### src/rtl/cmp_pkg.sv
// Shared types for the sequential magnitude comparator.
// FSM states, result encoding and one-hot result helper.
package cmp_pkg;

    typedef enum logic [1:0] {
        IDLE,
        CMP,
        DONE
    } state_t;

    typedef enum logic [1:0] {
        RES_EQ,
        RES_GT,
        RES_LT
    } res_t;

    typedef struct packed {
        logic eq;
        logic gt;
        logic lt;
    } onehot_t;

    function automatic onehot_t res_to_onehot(input res_t r);
        onehot_t oh;
        oh = '0;
        unique case (r)
            RES_EQ: oh.eq = 1'b1;
            RES_GT: oh.gt = 1'b1;
            RES_LT: oh.lt = 1'b1;
            default: oh = '0;
        endcase
        return oh;
    endfunction

endpackage

### src/rtl/comparator_slice.sv
// Combinational unsigned compare of one operand slice.
// Signed handling is done upstream by flipping the top slice MSB.
module comparator_slice #(
    parameter int SLICE = 4
) (
    input  logic [SLICE-1:0] a,
    input  logic [SLICE-1:0] b,
    output logic             gt,
    output logic             lt
);

    assign gt = (a > b);
    assign lt = (a < b);

endmodule

### src/rtl/seq_magnitude_comparator.sv
// Multi-cycle magnitude comparator, one slice per clock, MSB first.
// Early exit on the first unequal slice; cascade inputs break ties.
module seq_magnitude_comparator
    import cmp_pkg::*;
#(
    parameter  int WIDTH      = 32,
    parameter  int SLICE      = 4,
    localparam int NUM_SLICES = WIDTH / SLICE,
    localparam int CNT_W      = $clog2(NUM_SLICES + 1)
) (
    input  logic             clk,
    input  logic             reset,
    input  logic             in_valid,
    output logic             in_ready,
    input  logic             signed_mode,
    input  logic [WIDTH-1:0] A,
    input  logic [WIDTH-1:0] B,
    input  logic             EqualIn,
    input  logic             GreaterIn,
    input  logic             LessIn,
    output logic             out_valid,
    input  logic             out_ready,
    output logic             EqualOut,
    output logic             GreaterOut,
    output logic             LessOut,
    output logic [CNT_W-1:0] cycles_used
);

    localparam int IDX_W = (NUM_SLICES > 1) ? $clog2(NUM_SLICES) : 1;
    localparam logic [IDX_W-1:0] TOP_IDX = IDX_W'(NUM_SLICES - 1);

    if ((SLICE < 1) || ((WIDTH % SLICE) != 0)) begin : gBadCfg
        $error("WIDTH must be a non-zero multiple of SLICE");
    end

    state_t           stateQ;
    state_t           stateNext;
    logic             inReadyQ;
    logic [IDX_W-1:0] idxQ;
    logic [CNT_W-1:0] cntQ;
    logic [WIDTH-1:0] aQ;
    logic [WIDTH-1:0] bQ;
    logic             signedQ;
    logic             gtInQ;
    logic             ltInQ;
    logic             outValidQ;
    onehot_t          outQ;
    logic [CNT_W-1:0] cyclesQ;

    logic             accept;
    logic             finish;
    res_t             resNext;
    logic [WIDTH-1:0] aShift;
    logic [WIDTH-1:0] bShift;
    logic [SLICE-1:0] sliceA;
    logic [SLICE-1:0] sliceB;
    logic             sliceGt;
    logic             sliceLt;

    // Equality is the fall-through tie-break, so this input carries no information.
    logic unusedEqIn;
    assign unusedEqIn = EqualIn;

    // Select slice idx; in signed mode the top slice becomes offset binary.
    always_comb begin
        aShift = aQ >> (idxQ * SLICE);
        bShift = bQ >> (idxQ * SLICE);
        sliceA = aShift[SLICE-1:0];
        sliceB = bShift[SLICE-1:0];
        if (signedQ && (idxQ == TOP_IDX)) begin
            sliceA[SLICE-1] = ~sliceA[SLICE-1];
            sliceB[SLICE-1] = ~sliceB[SLICE-1];
        end
    end

    comparator_slice #(
        .SLICE(SLICE)
    ) uSlice (
        .a (sliceA),
        .b (sliceB),
        .gt(sliceGt),
        .lt(sliceLt)
    );

    // State register.
    always_ff @(posedge clk) begin
        if (reset) begin
            stateQ <= IDLE;
        end else begin
            stateQ <= stateNext;
        end
    end

    // Next-state decode and per-cycle compare outcome.
    always_comb begin
        stateNext = stateQ;
        accept    = 1'b0;
        finish    = 1'b0;
        resNext   = RES_EQ;
        unique case (stateQ)
            IDLE: begin
                if (in_valid && inReadyQ) begin
                    accept    = 1'b1;
                    stateNext = CMP;
                end
            end
            CMP: begin
                if (sliceGt) begin
                    finish  = 1'b1;
                    resNext = RES_GT;
                end else if (sliceLt) begin
                    finish  = 1'b1;
                    resNext = RES_LT;
                end else if (idxQ == '0) begin
                    finish = 1'b1;
                    if (gtInQ) begin
                        resNext = RES_GT;
                    end else if (ltInQ) begin
                        resNext = RES_LT;
                    end else begin
                        resNext = RES_EQ;
                    end
                end
                if (finish) begin
                    stateNext = DONE;
                end
            end
            DONE: begin
                if (out_ready) begin
                    stateNext = IDLE;
                end
            end
            default: stateNext = IDLE;
        endcase
    end

    // Operand capture, slice walk and result register.
    always_ff @(posedge clk) begin
        if (reset) begin
            inReadyQ  <= 1'b0;
            idxQ      <= '0;
            cntQ      <= '0;
            aQ        <= '0;
            bQ        <= '0;
            signedQ   <= 1'b0;
            gtInQ     <= 1'b0;
            ltInQ     <= 1'b0;
            outValidQ <= 1'b0;
            outQ      <= '0;
            cyclesQ   <= '0;
        end else begin
            inReadyQ <= (stateNext == IDLE);
            if (accept) begin
                aQ      <= A;
                bQ      <= B;
                signedQ <= signed_mode;
                gtInQ   <= GreaterIn;
                ltInQ   <= LessIn;
                idxQ    <= TOP_IDX;
                cntQ    <= CNT_W'(1);
            end
            if (stateQ == CMP) begin
                if (finish) begin
                    outValidQ <= 1'b1;
                    outQ      <= res_to_onehot(resNext);
                    cyclesQ   <= cntQ;
                end else begin
                    idxQ <= idxQ - 1'b1;
                    cntQ <= cntQ + 1'b1;
                end
            end
            if ((stateQ == DONE) && out_ready) begin
                outValidQ <= 1'b0;
                outQ      <= '0;
                cyclesQ   <= '0;
            end
        end
    end

    assign in_ready    = inReadyQ;
    assign out_valid   = outValidQ;
    assign EqualOut    = outQ.eq;
    assign GreaterOut  = outQ.gt;
    assign LessOut     = outQ.lt;
    assign cycles_used = cyclesQ;

endmodule
### config.mk
export PLATFORM = ihp-sg13g2
export DESIGN_NAME = seq_magnitude_comparator
export DESIGN_NICKNAME = d
export VERILOG_FILES = /design/src/rtl/cmp_pkg.sv /design/src/rtl/comparator_slice.sv /design/src/rtl/seq_magnitude_comparator.sv
export SDC_FILE = /design/constraint.sdc
export NUM_CORES = 1
export LEC_CHECK = 0
export BUFFER_PORTS_ARGS = -buffer_cell sg13g2_buf_2
export CELL_PAD_IN_SITES_DETAIL_PLACEMENT = 1
export CELL_PAD_IN_SITES_GLOBAL_PLACEMENT = 1
export CORE_MARGIN = 22
export CORE_UTILIZATION = 46
export DETAILED_ROUTE_END_ITERATION = 10
export PLACE_DENSITY = 0.84
export RECOVER_POWER = 50
export SYNTH_ARGS = -nofsm -noshare
export SYNTH_HDL_FRONTEND = slang
export SYNTH_SLANG_ARGS = --single-unit
export TNS_END_PERCENT = 100
### constraint.sdc
create_clock -name clk -period 2.11 [get_ports clk]
set_clock_uncertainty 0.2 [all_clocks]
set_input_delay 0 -clock clk [delete_from_list [all_inputs] [get_ports clk]]
set_output_delay 0 -clock clk [all_outputs]
set_load 0.1 [all_outputs]
# [Word-level counts from Yosys, hierarchy flattened]
# Index checks and enable logic that the tools add are counted.
[op_classes] addsub=2 n_lt_le_gt_ge=2 n_eq_ne=5 shift=2 muxes=28 bitwise=2 n_reduce_logical=9
[ops] op=">> shifter 32 x 5 -> 4 bit" count=2
[ops] op="2-to-1 mux 2 bit" count=9
[ops] op="2-to-1 mux 1 bit" count=12
[ops] op="2-to-1 mux 4 bit" count=3
[ops] op="2-to-1 mux 3 bit" count=3
[ops] op="logical NOT 2 bit" count=3
[ops] op="one-hot mux 2 bit (3 select lines)" count=1
[ops] op="adder 4 x 1 -> 4 bit (second input constant)" count=1
[ops] op="equality test 2 x 1 -> 1 bit (second input constant)" count=2
[ops] op="equality test 2 bit (second input constant)" count=2
[ops] op="greater-than comparator 4 bit" count=1
[ops] op="less-than comparator 4 bit" count=1
[ops] op="equality test 3 bit (second input constant)" count=1
[ops] op="logical AND 1 bit" count=3
[ops] op="logical NOT 3 bit" count=1
[ops] op="subtractor 3 x 1 -> 3 bit (second input constant)" count=1
[ops] op="NOT 1 bit" count=2
[ops] op="AND reduction 2 bit" count=1
[ops] op="OR reduction 2 bit" count=1
[word_totals] ff_bits=85 inputBits=72 wordCells=64

# [Logic depth before layout (Yosys ltp)]
# Gate-level depths: netlist of the first run.
[depth] word_depth=10 ltp_mapped=11

# [Cells and area by module]
# Synthesis of the first run repeated with hierarchy kept, for this count alone.
[unflattened] hier_cells=433 hier_area_um2=7771.0
[modules_own_cells] mod="seq_magnitude_comparator" instances=1 cells_per_inst=417 area_per_inst_um2=7602.3
[modules_own_cells] mod="comparator_slice" instances=1 cells_per_inst=16 area_per_inst_um2=168.7

# [Worst setup path before layout of the first run]
# No wires, ideal clock.
[synth_path] path_type="register -> register" start="register idxQ[0]" end="register cyclesQ[2] (netlist: cycles_used[2])" setup_ns=0.127 arrival_time_ns=1.515 setup_slack_ns=0.268 stages_incl_launch_ff=11 path_buffers=3 period_less_slack_ns=1.842 path_cell_list="dfrbpq_1 -> buf_16 -> mux4_1 -> mux2_2 -> xor2_1 -> or4_1 -> buf_4 -> o21ai_1 -> buf_8 -> nand3_1 -> o21ai_1"
[synth_between] elab_chain_len=9
[synth_lines] item="start: declaration" line="seq_magnitude_comparator.sv:39" text="logic [IDX_W-1:0] idxQ;"
[synth_lines] item="start signal: assignment" line="seq_magnitude_comparator.sv:168" text="idxQ <= idxQ - 1'b1;"
[synth_lines] item=">> shifter 32 x 5 -> 4 bit, or another cell as far along" line="seq_magnitude_comparator.sv:66" text="aShift = aQ >> (idxQ * SLICE);"
[synth_lines] item="NOT 1 bit, or another cell as far along" line="seq_magnitude_comparator.sv:71" text="sliceA[SLICE-1] = ~sliceA[SLICE-1];"
[synth_lines] item="2-to-1 mux 1 bit" line="seq_magnitude_comparator.sv:70" text="if (signedQ && (idxQ == TOP_IDX)) begin"
[synth_lines] item="less-than comparator 4 bit" line="comparator_slice.sv:13" text="assign lt = (a < b);"
[synth_lines] item="2-to-1 mux 1 bit" line="seq_magnitude_comparator.sv:111" text="end else if (sliceLt) begin"
[synth_lines] item="2-to-1 mux 1 bit (*)" line="seq_magnitude_comparator.sv:108" text="if (sliceGt) begin"
[synth_lines] item="2-to-1 mux 1 bit (*) (2 in a row)" line="seq_magnitude_comparator.sv:100" text="unique case (stateQ)"
[synth_lines] item="AND reduction 2 bit (no source line) (*)"
[synth_lines] item="end signal: assignment" line="seq_magnitude_comparator.sv:166" text="cyclesQ <= cntQ;"
[synth_lines] item="end: declaration" line="seq_magnitude_comparator.sv:48" text="logic [CNT_W-1:0] cyclesQ;"
# Every way passes the cells marked *; elsewhere a longest branch is shown, timed or not. The select of a mux whose other input is x is not followed.
# A chain may end at the register's enable or synchronous reset.

# [Final worst setup path of the first run]
[layout_path] start="register idxQ[0]" end="register idxQ[1]"
[layout_between] elab_chain_len=10
[layout_lines] item=">> shifter 32 x 5 -> 4 bit, or another cell as far along" line="seq_magnitude_comparator.sv:66"
[layout_lines] item="NOT 1 bit, or another cell as far along" line="seq_magnitude_comparator.sv:71"
[layout_lines] item="2-to-1 mux 1 bit" line="seq_magnitude_comparator.sv:70"
[layout_lines] item="less-than comparator 4 bit" line="comparator_slice.sv:13"
[layout_lines] item="2-to-1 mux 1 bit" line="seq_magnitude_comparator.sv:111"
[layout_lines] item="2-to-1 mux 1 bit" line="seq_magnitude_comparator.sv:108"
[layout_lines] item="2-to-1 mux 1 bit (2 in a row)" line="seq_magnitude_comparator.sv:100"
[layout_lines] item="2-to-1 mux 3 bit (*)" line="seq_magnitude_comparator.sv:163" text="if (finish) begin"
[layout_lines] item="2-to-1 mux 3 bit (*)" line="seq_magnitude_comparator.sv:162" text="if (stateQ == CMP) begin"
# Marked as above.

==> results.cfg, run 1 <==
[worst_setup_path]
worstPathArrival_ns = 1.99
cpMaxStageDelayCell = mux4_1
worstPathBufferInverterCount = 2
cp_max_fo = 5
start_kind = flop
max_stage_delay_ns = 0.27
cp.depth = 9
end_kind = flop
required_ns = 2.08
crit_family = multiplexers
rrSetupSlack_ns = 0.09
path_cells = buf_2, mux4_1, mux2_2, xor2_1, or4_1, buf_1, nor2_2, nand2_1, a221oi_1
criticalPathCategory = flop to flop
reg2reg_depth = 9

[pwr]
power_uw = 4070
leakagePower_uw = 0.366
power_density_nw_per_um2 = 350
ir_worst_vdd_v = 0.00371

[clocking]
clockRootBuffer = buf_4
htreeDepth = 4
cts_tree = built
cts_made_buffers = 17
clock-sinks = 85
path_clk_slew_ns = 0.04
clock_latency_ns = 0.34
cts_buffer_depth = 2

[drt]
firstDrtPassIters = 5
final_antenna_net_count = 0
drc = 0
top_layer = Metal5
wl_metal4_um = 1190
wire_per_inst_um = 29.8
drt-total-wl_um = 23100
dr_total_vias = 4493
drt_iter0_drc = 289
wl_metal2_um = 13600
metal3_wirelength_um = 8340
via_per_inst = 5.79

[sta]
drv_slew = 0
relSlewSlack_pct = 82.9
period_share_pct = 95.6
setup_viol = 0
fin_tns_setup_ns = 0
tightest_slew_ns = 0.428
max_freq_mhz = 496
fin_crit_ns = 2.02
setup_slack_ns = 0.0919
rsz0062_at_grt = no
finalHoldViolCount = 0
drv_fanout = 1

[place]
gp_congestion = 0.501
portBuffers = 79
pre_cts_ws_ns = 0.0954
dp_hpwl_um = 13900

[floorplan]
pin_count = 81
start_util_pct = 46.4
tapcell.inserted = 0
die_width_um = 177
num_rows = 35
coreArea_um2 = 17600
die_area_um2 = 31400
die_y_um = 177

[layout]
finalNetCount = 839
drive_gt1_share_pct = 13.3
antenna_cells = 0
fillCellCount = 1130
layout-area-overhead-vs-synth_pct = 42.6

[grt]
track_usage_pct = 10.3
antenna_found_initial = 0
grt_pass1_vias = 4822
grt_overflow = 0
grt_pass1_wl_um = 35900
grt_max_degree = 17

[synthesis]
synth_compound_area_share_pct = 12.0
synth_top_area_cell = dfrbpq_1
synth_top_cells_by_count = 144 x nand2_1, 85 x dfrbpq_1, 77 x a21oi_1, 26 x buf_1
postSynth.topFlopCell = dfrbpq_1
synth_simple_gate_area_share_pct = 18.4
synth_comb_area_leader = simple AND/OR/NAND/NOR gates
muxShareOfSynthArea_pct = 10.2
yosysMostFrequentCell = nand2_1
synth_area_per_cell_um2 = 17.5
synth_seq_cells = 85
synthTopCellsByArea = dfrbpq_1 51%, nand2_1 13%, mux4_1 8.9%
postSynthCellCount = 467
synth_top_area_share_pct = 51.1
synth-xor-area-share_pct = 3.38
ys_warn_count = 1
ys_types = 30
syn_area_um2 = 8150
ys_seq_area_share_pct = 51.1

[status]
violations = fanout limit
status = finished, violations left

[worst_hold_path]
hold_path.class = primary input to flop
holdPathStages = 4

[job]
cap_violations = 0
==> stage by stage <==
step	utilization [%]	hold WS, ns	instance area [µm²]	std cells
after floorplan	-	-0.0942	8760	551
after global placement	54.4	-0.0282	9570	648
after detailed placement	54.4	-0.0241	9570	648
after CTS	66.1	0.00132	11600	774
after global routing	66.1	0.00715	11600	776
final	66.1	0.0158	11600	776
==> metal layers <==
layer   GRT usage, %  vias to the layer above
Metal5             0                        -
Metal4         0.979                        2
Metal2          29.2                     2140
Metal1             -                     2199
Metal3          13.2                      152
==> placed cells by master, fill, tap and decap left out, types with 2 or more instances in the layout <==
master | netlist | final
nor2b_1 | 5 | 5
a21oi_1 | 77 | 77
and3_1 | 4 | 3
nand2_1 | 144 | 144
buf_1 | 26 | 54
nor3_1 | 9 | 9
nor2_1 | 7 | 6
inv_1 | 7 | 18
xor2_1 | 19 | 19
buf_2 | 2 | 76
nand3b_1 | 2 | 2
o21ai_1 | 13 | 13
or2_1 | 2 | 2
a221oi_1 | 5 | 5
nor2_2 | 1 | 2
dfrbpq_1 | 85 | 84
tiehi | 1 | 85
buf_8 | 2 | 19
dlygate4sd3_1 | 0 | 98
nand2b_1 | 13 | 13
mux2_1 | 5 | 5
nand3_1 | 4 | 4
mux4_1 | 19 | 19
a21o_1 | 6 | 6
==> final timing paths <==
| kind | from | end |
|---|---|---|
| min reg2reg | cycles_used[3]$_SDFFE_PP0P_ | cycles_used[3]$_SDFFE_PP0P_ |
| max | idxQ[0]$_SDFF_PP0_ | idxQ[1]$_SDFF_PP0_ |
| min | A[12] | aQ[12]$_SDFFE_PP0P_ |
| max reg2reg | idxQ[0]$_SDFF_PP0_ | idxQ[1]$_SDFF_PP0_ |
==> repair_timing <==
item | 4_1_cts | 5_1_grt
endpoints found under the setup margin | 0 | 7
setup buffers | 0 | 2
hold buffers | 98 | 0
endpoints found under the hold margin | 84 | 0
resized for setup | 0 | 4
==> kinds of logic (layout without fill, tap and decap cells) <==
kind of cell / count (synthesis) / in the layout
XOR/XNOR: 19 / 19
AO/OA/AOI/OAI: 102 / 102
flip-flops: 85 / 85
buffers and inverters: 43 / 268
AND/OR/NAND/NOR: 192 / 192
multiplexers: 25 / 25
other: 1 / 85
==> flip-flops by register name, summed over array words and instances, names as in the netlist <==
| signal | flops |
|---|---|
| cntQ | 4 |
| bQ | 32 |
| aQ | 32 |
| out_valid | 1 |
| ltInQ | 1 |
| EqualOut | 1 |
| GreaterOut | 1 |
| gtInQ | 1 |
| stateQ | 2 |
| in_ready | 1 |
| idxQ | 3 |
| LessOut | 1 |
| cycles_used | 4 |
| signedQ | 1 |
==> area by class of cell <==
cell class	instances	area, µm²	share of cell area, %
inverters	9	56.2	0.484
repair buffers	231	2750	23.7
multi-input cells	338	3590	30.8
clock inverters	11	59.9	0.515
tie cells	85	617	5.30
clock buffers	17	392	3.37
flip-flops and latches	85	4170	35.8
==> power breakdown <==
part	switching, µW	internal, µW
Combinational	327	356
Sequential	51.4	2300
Clock	451	588
==> worst min-delay path, cell delays in order <==
cell,delay [ns]
dlygate4sd3_1,0.36
buf_2,0.08
nand2_1,0.03
a21oi_1,0.05
No activity file was read; power rests on OpenSTA's default activity.
==> inputs of run 2 (changes only) <==
- CORE_UTILIZATION: 46 -> 45
- PLACE_DENSITY: 0.84 -> 0.83
- SYNTH_HIERARCHICAL: default -> 1
==> run 2 against run 1 <==
Net effect:
- the run ends with fanout limit, setup timing unresolved
- register-to-register slack worse by 0.26 ns
- area after synthesis down 4.7%
- flip-flop and latch count is the same
- global-route usage barely moved
- fmax shrank 11%
- count of clock-buffer cells in the layout is the same
- core utilization rose by 2.0 points
- first-iteration DRC count up 41%
- total power up 3.0%
- setup slack lost 0.26 ns
- highest routed layer unchanged
==> results.cfg, run 2 <==
[drt]
wl_metal4_um = 3080
drt-total-wl_um = 27800
firstDrtPassIters = 5
final_antenna_net_count = 0
metal3_wirelength_um = 9640
drc = 0
drt_iter0_drc = 408
dr_total_vias = 4737
wl_metal2_um = 15100
via_per_inst = 6.30
wire_per_inst_um = 37.0

[sta]
tightest_slew_ns = 0.424
fin_crit_ns = 2.27
drv_slew = 0
drv_fanout = 1
setup_viol = 15
max_freq_mhz = 440
setup_slack_ns = -0.165
finalHoldViolCount = 0
relSlewSlack_pct = 83.1
period_share_pct = 108
rsz0062_at_grt = yes

[pwr]
seqPwrFrac_pct = 56.1
swShare_pct = 22.0
combPwrFrac_pct = 18.2
power_density_nw_per_um2 = 366
power_frac_clock_pct = 25.7
leakagePower_uw = 0.331
ir_worst_vdd_v = 0.00518
switchingPower_uw = 922
p_int_uw = 3270

[synthesis]
synth_top_area_cell = dfrbpq_1
synth_top_cells_by_count = 137 x nand2_1, 85 x dfrbpq_1, 74 x a21oi_1, 17 x buf_1, 16 x mux4_1
postSynth.topFlopCell = dfrbpq_1
synth_comb_area_leader = simple AND/OR/NAND/NOR gates
ys_warn_count = 4
synth_compound_area_share_pct = 9.90
postSynthCellCount = 433
synth_top_area_share_pct = 53.6
synth_area_per_cell_um2 = 17.9
synthTopCellsByArea = dfrbpq_1 54%, nand2_1 13%, a21oi_1 8.6%
synth-xor-area-share_pct = 1.31
synth_simple_gate_area_share_pct = 18.9
syn_area_um2 = 7770
yosysMostFrequentCell = nand2_1
muxShareOfSynthArea_pct = 11.1
ys_types = 31
ys_seq_area_share_pct = 53.6
synth_seq_cells = 85

[worst_setup_path]
max_stage_delay_ns = 0.26
cp_max_fo = 8
rrSetupSlack_ns = -0.16
r2r-start = idxQ[0]$_SDFF_PP0_
required_ns = 2.09
cp-endpoint = idxQ[1]$_SDFF_PP0_
reg2reg_to = idxQ[1]$_SDFF_PP0_
cpMaxStageDelayCell = mux4_1
end_kind = flop
path_cells = buf_16, mux4_1, mux2_2, xor2_1, nor4_1, or4_1, or2_2, buf_4, nor2_2, nand2_2, a221oi_1
start_kind = flop
cp-startpoint = idxQ[0]$_SDFF_PP0_
worstPathArrival_ns = 2.26
criticalPathCategory = flop to flop
reg2reg_depth = 11

[worst_hold_path]
hold_path.class = primary input to flop
holdPathStages = 4

[layout]
layout-area-overhead-vs-synth_pct = 47.5
reg_top3 = aQ (32), bQ (32)
final_common_cell = nand2_1
antenna_cells = 0
drive_gt1_share_pct = 14.9
final_util_pct = 68.1
final_cell_area_um2 = 11500
final_cell_mix = 136 x nand2_1, 102 x dlygate4sd3_1, 85 x tiehi
finalNetCount = 815

[clocking]
clockRootBuffer = buf_4
clock_latency_ns = 0.35
clock-sinks = 85
path_clk_slew_ns = 0.04
cts_tree = built
cts_buffer_depth = 2
htreeDepth = 4
cts_made_buffers = 17

[floorplan]
start_util_pct = 46.1
tapcell.inserted = 0
num_rows = 34
die_y_um = 175
pin_count = 81
die_width_um = 175
die_area_um2 = 30800
coreArea_um2 = 16800

[grt]
grt_pass1_wl_um = 34800
grt_overflow = 0
track_usage_pct = 10.3
grt_pass1_vias = 4530
antenna_found_initial = 0
grt_max_degree = 17

[place]
gp_congestion = 0.511
placed_area_um2 = 9180
dp_hpwl_um = 13300
portBuffers = 79

[job]
cap_violations = 0

[status]
violations = fanout limit, setup timing
status = finished, violations left
==> run 2: cell types whose count changed after synthesis, sizes merged, moves of 3 or more <==
cell,change
nand2b,-7
and3,-3
xor2,-13
nand2,-7
mux2,+8
nor4,+8
a21oi,-3
a21o,-3
mux4,-3
a221oi,-3
o21ai,-12
nor2b,+4
==> run 2: layout make-up <==
cell class | instances | area, µm²
repair buffers | 242 | 2910
clock buffers | 17 | 392
flip-flops and latches | 85 | 4170
fillers | 1073 | 5380
clock inverters | 11 | 59.9
inverters | 8 | 43.5
multi-input cells | 304 | 3270
tie cells | 85 | 617
==> run 2: how the worst min path moves through the flow <==
| stage | from | endpoint | slack (ns) |
|---|---|---|---|
| 2_1_floorplan | A[0] | aQ[0]$_SDFFE_PP0P_ | -0.09 |
| 3_3_place_gp | reset | aQ[23]$_SDFFE_PP0P_ | -0.04 |
| 3_5_place_dp | reset | aQ[23]$_SDFFE_PP0P_ | -0.03 |
| 4_1_cts | A[6] | aQ[6]$_SDFFE_PP0P_ | 0.0002 |
| 5_1_grt | LessIn | ltInQ$_SDFFE_PP0P_ | -0.008 |
| 6_report | LessIn | ltInQ$_SDFFE_PP0P_ | 0.004 |
==> run 2: routing by layer <==
layer   up-vias  track usage (%)  part of all wire [%]
Metal5        -                0                  0.13
Metal1     2090                -                     -
Metal2     2331             29.4                    54
Metal4        7            0.975                    11
Metal3      309             13.1                    35
==> run 2: timing repair <==
| item | CTS | global route |
|---|---|---|
| setup endpoints to repair | 10 | 17 |
| endpoints found under the hold margin | 85 | 10 |
| hold buffers | 92 | 10 |
| setup buffers | 1 | 8 |
| pin swaps | 1 | 9 |
| resized for setup | 5 | 9 |
==> run 2: cell families (layout without fill, tap and decap cells) <==
| kind of cell | after synthesis | in the layout |
|---|---|---|
| AOI/OAI and AO/OA | 82 | 82 |
| xor gates and xnor gates | 7 | 7 |
| buffers and inverters | 43 | 278 |
| DFF | 85 | 85 |
| muxes | 30 | 30 |
| other | 1 | 85 |
| and+or+nand+nor | 185 | 185 |
==> run 2: metrics by stage <==
stage | instances | TNS, ns | setup slack (ns) | power [µW] | hold WS [ns]
after floorplan | 517 | 0 | 0.00166 | 2730 | -0.0942
after global placement | 613 | 0 | 0.0427 | 2860 | -0.0433
after detailed placement | 613 | -0.0969 | -0.0241 | 2870 | -0.0334
after CTS | 734 | 0 | 0.0141 | 4000 | 0.000160
after global routing | 752 | -3.57 | -0.307 | 4310 | -0.00810
final | 752 | -1.82 | -0.165 | 4200 | 0.00436
==> run 2: power by group through the flow <==
stage,Combinational [µW],Sequential (µW),Clock [µW]
2_1_floorplan,360,2370,0
3_3_place_gp,493,2360,0
3_5_place_dp,507,2370,0
4_1_cts,621,2340,1040
5_1_grt,806,2360,1140
6_report,762,2350,1080
==> run 2: worst max-delay path: cells and delay by family, from the launching register on <==
family | cells | cell delay, ns
AOI/OAI and AO/OA | 1 | 0.19
xor gates and xnor gates | 1 | 0.15
muxes | 2 | 0.44
DFF | 1 | 0.25
and+or+nand+nor | 5 | 0.66
buffers and inverters | 2 | 0.21
==> inputs of run 3 (changes only) <==
- PLACE_DENSITY: 0.83 -> 0.78
==> run 3 against run 2 <==
Net effect:
- the run still ends with fanout limit, setup timing unresolved
- fmax down 4.8%
- register-to-register slack got worse by 0.11 ns
- combinational power decreased by 6.0%
- hold slack better by 0.019 ns
- global-route usage fell by 0.83 points
- routed wire length decreased by 16%
- flip-flop and latch count did not move
- die area unchanged
- first-iteration DRC count decreased by 19%
- clock power about the same
- via count is 10% lower
- critical endpoint is now cntQ[1]$_SDFF_PP0_
- largest cell class unchanged
- highest routed layer is now Metal4
==> results.cfg, run 3 (synthesis gave the netlist of run 2 again) <==
[clocking]
cts_tree = built
clock-sinks = 85
clockRootBuffer = buf_4
path_clk_slew_ns = 0.04
clock_latency_ns = 0.34
htreeDepth = 4
cts_made_buffers = 17
cts_buffer_depth = 2

[grt]
grt_pass1_vias = 4480
grt_max_degree = 17
track_usage_pct = 9.50
grt_pass1_wl_um = 32500
grt_overflow = 0
antenna_found_initial = 0

[worst_setup_path]
max_stage_delay_ns = 0.26
path_cells = xor2_1, mux4_1, mux2_2, xor2_1, nor4_1, or4_1, or2_1, buf_4, or4_1, or2_1, a21oi_1
worstPathBufferInverterCount = 1
reg2reg_depth = 11
rrSetupSlack_ns = -0.28
required_ns = 2.11
start_kind = flop
r2r-start = signedQ$_SDFFE_PP0P_
worstPathArrival_ns = 2.39
end_kind = flop
reg2reg_to = cntQ[1]$_SDFF_PP0_
cp_max_fo = 4
crit_family = simple AND/OR/NAND/NOR gates
cp-startpoint = signedQ$_SDFFE_PP0P_
cpMaxStageDelayCell = mux4_1
criticalPathCategory = flop to flop

[sta]
setup_slack_ns = -0.279
setup_viol = 17
fin_crit_ns = 2.39
fin_tns_setup_ns = -3.23
finalHoldViolCount = 0
tightest_slew_ns = 0.423
drv_fanout = 1
period_share_pct = 113
drv_slew = 0
rsz0062_at_grt = yes
max_freq_mhz = 419
relSlewSlack_pct = 83.1

[drt]
via_per_inst = 5.77
final_antenna_net_count = 0
wire_per_inst_um = 31.6
drc = 0
drt-total-wl_um = 23300
metal3_wirelength_um = 8090
firstDrtPassIters = 4
drt_iter0_drc = 332
dr_total_vias = 4263
wl_metal4_um = 1820
wl_metal2_um = 13400

[status]
status = finished, violations left
violations = fanout limit, setup timing

[floorplan]
pin_count = 81
die_area_um2 = 30800
tapcell.inserted = 0
num_rows = 34
die_width_um = 175
die_y_um = 175
start_util_pct = 46.1
coreArea_um2 = 16800

[layout]
antenna_cells = 0
final_cell_mix = 137 x nand2_1, 91 x dlygate4sd3_1, 85 x tiehi
reg_top3 = aQ (32), bQ (32)
layout-area-overhead-vs-synth_pct = 45.1
final_common_cell = nand2_1
drive_gt1_share_pct = 14.9
instances_no_fill = 739
finalNetCount = 802

[place]
dp_hpwl_um = 12900
portBuffers = 79
placedCellCount = 614
gp_congestion = 0.520

[pwr]
ir_worst_vdd_v = 0.00466
leakagePower_uw = 0.341
power_density_nw_per_um2 = 366

[job]
cap_violations = 0

[worst_hold_path]
holdPathStages = 4
hold_path.class = primary input to flop
min-delay-start = B[25]
holdPathEnd = bQ[25]$_SDFFE_PP0P_
[run 3: cell types whose count changed in the layout (fill, tap and decap cells not counted), sizes merged]
cell / delta
dlygate4sd3: -11
buf: -2
[run 3: metrics by stage]
stage | hold WS [ns] | setup slack (ns) | util (%) | area, µm² | power [µW]
2_1_floorplan | -0.0942 | 0.00166 | - | 8390 | 2730
3_3_place_gp | -0.0268 | 0.0160 | 54.5 | 9180 | 2870
3_5_place_dp | -0.0224 | -0.0678 | 54.5 | 9180 | 2890
4_1_cts | 0.00104 | 0.00861 | 66.2 | 11200 | 4020
5_1_grt | 0.00162 | -0.343 | 67.0 | 11300 | 4240
6_report | 0.0237 | -0.279 | 67.0 | 11300 | 4120
[run 3: worst reg2reg max path, stage delays in order, from the launching register on]
cell and delay (ns):
dfrbpq_1 0.21, xor2_1 0.20, mux4_1 0.26, mux2_2 0.16, xor2_1 0.22, nor4_1 0.12
or4_1 0.20, or2_1 0.16, buf_4 0.10, or4_1 0.20, or2_1 0.13, a21oi_1 0.10
[run 3: how the worst max path moves through the flow]
stage	endpoint	slack [ns]	cells after the start
5_1_grt	cntQ[1]$_SDFF_PP0_	-0.34	11
4_1_cts	cntQ[1]$_SDFF_PP0_	0.009	11
6_report	cntQ[1]$_SDFF_PP0_	-0.28	11
2_1_floorplan	cycles_used[0]$_SDFFE_PP0P_	0.002	13
3_5_place_dp	cntQ[3]$_SDFF_PP0_	-0.07	11
3_3_place_gp	cntQ[3]$_SDFF_PP0_	0.02	11
[run 3: layout make-up]
class | instances | area, µm²
clock inverter | 11 | 59.9
multi-input combinational | 304 | 3270
inverter | 8 | 43.5
timing repair buffer | 229 | 2730
sequential | 85 | 4170
tie | 85 | 617
clock buffer | 17 | 392
fill | 1091 | 5560
[run 3: timing repair]
item | 4_1_cts | 5_1_grt
cloned | 0 | 0
resized for setup | 4 | 11
hold buffers | 89 | 2
hold endpoints to repair | 85 | 2
pin swaps | 3 | 9
setup endpoints to repair | 7 | 16
setup buffers | 2 | 4
[run 3: where the power goes]
part | switching [µW] | internal, µW
logic | 353 | 362
clock network | 471 | 588
registers | 47.4 | 2300
total | 872 | 3250
[run 3: metal layers]
metal | part of all wire (%) | global-route usage [%] | vias to the layer above
Metal1 | - | - | 2067
Metal2 | 58 | 26.6 | 2025
Metal3 | 35 | 12.5 | 171
Metal4 | 7.8 | 0.694 | 0
Metal5 | 0 | 0 | -
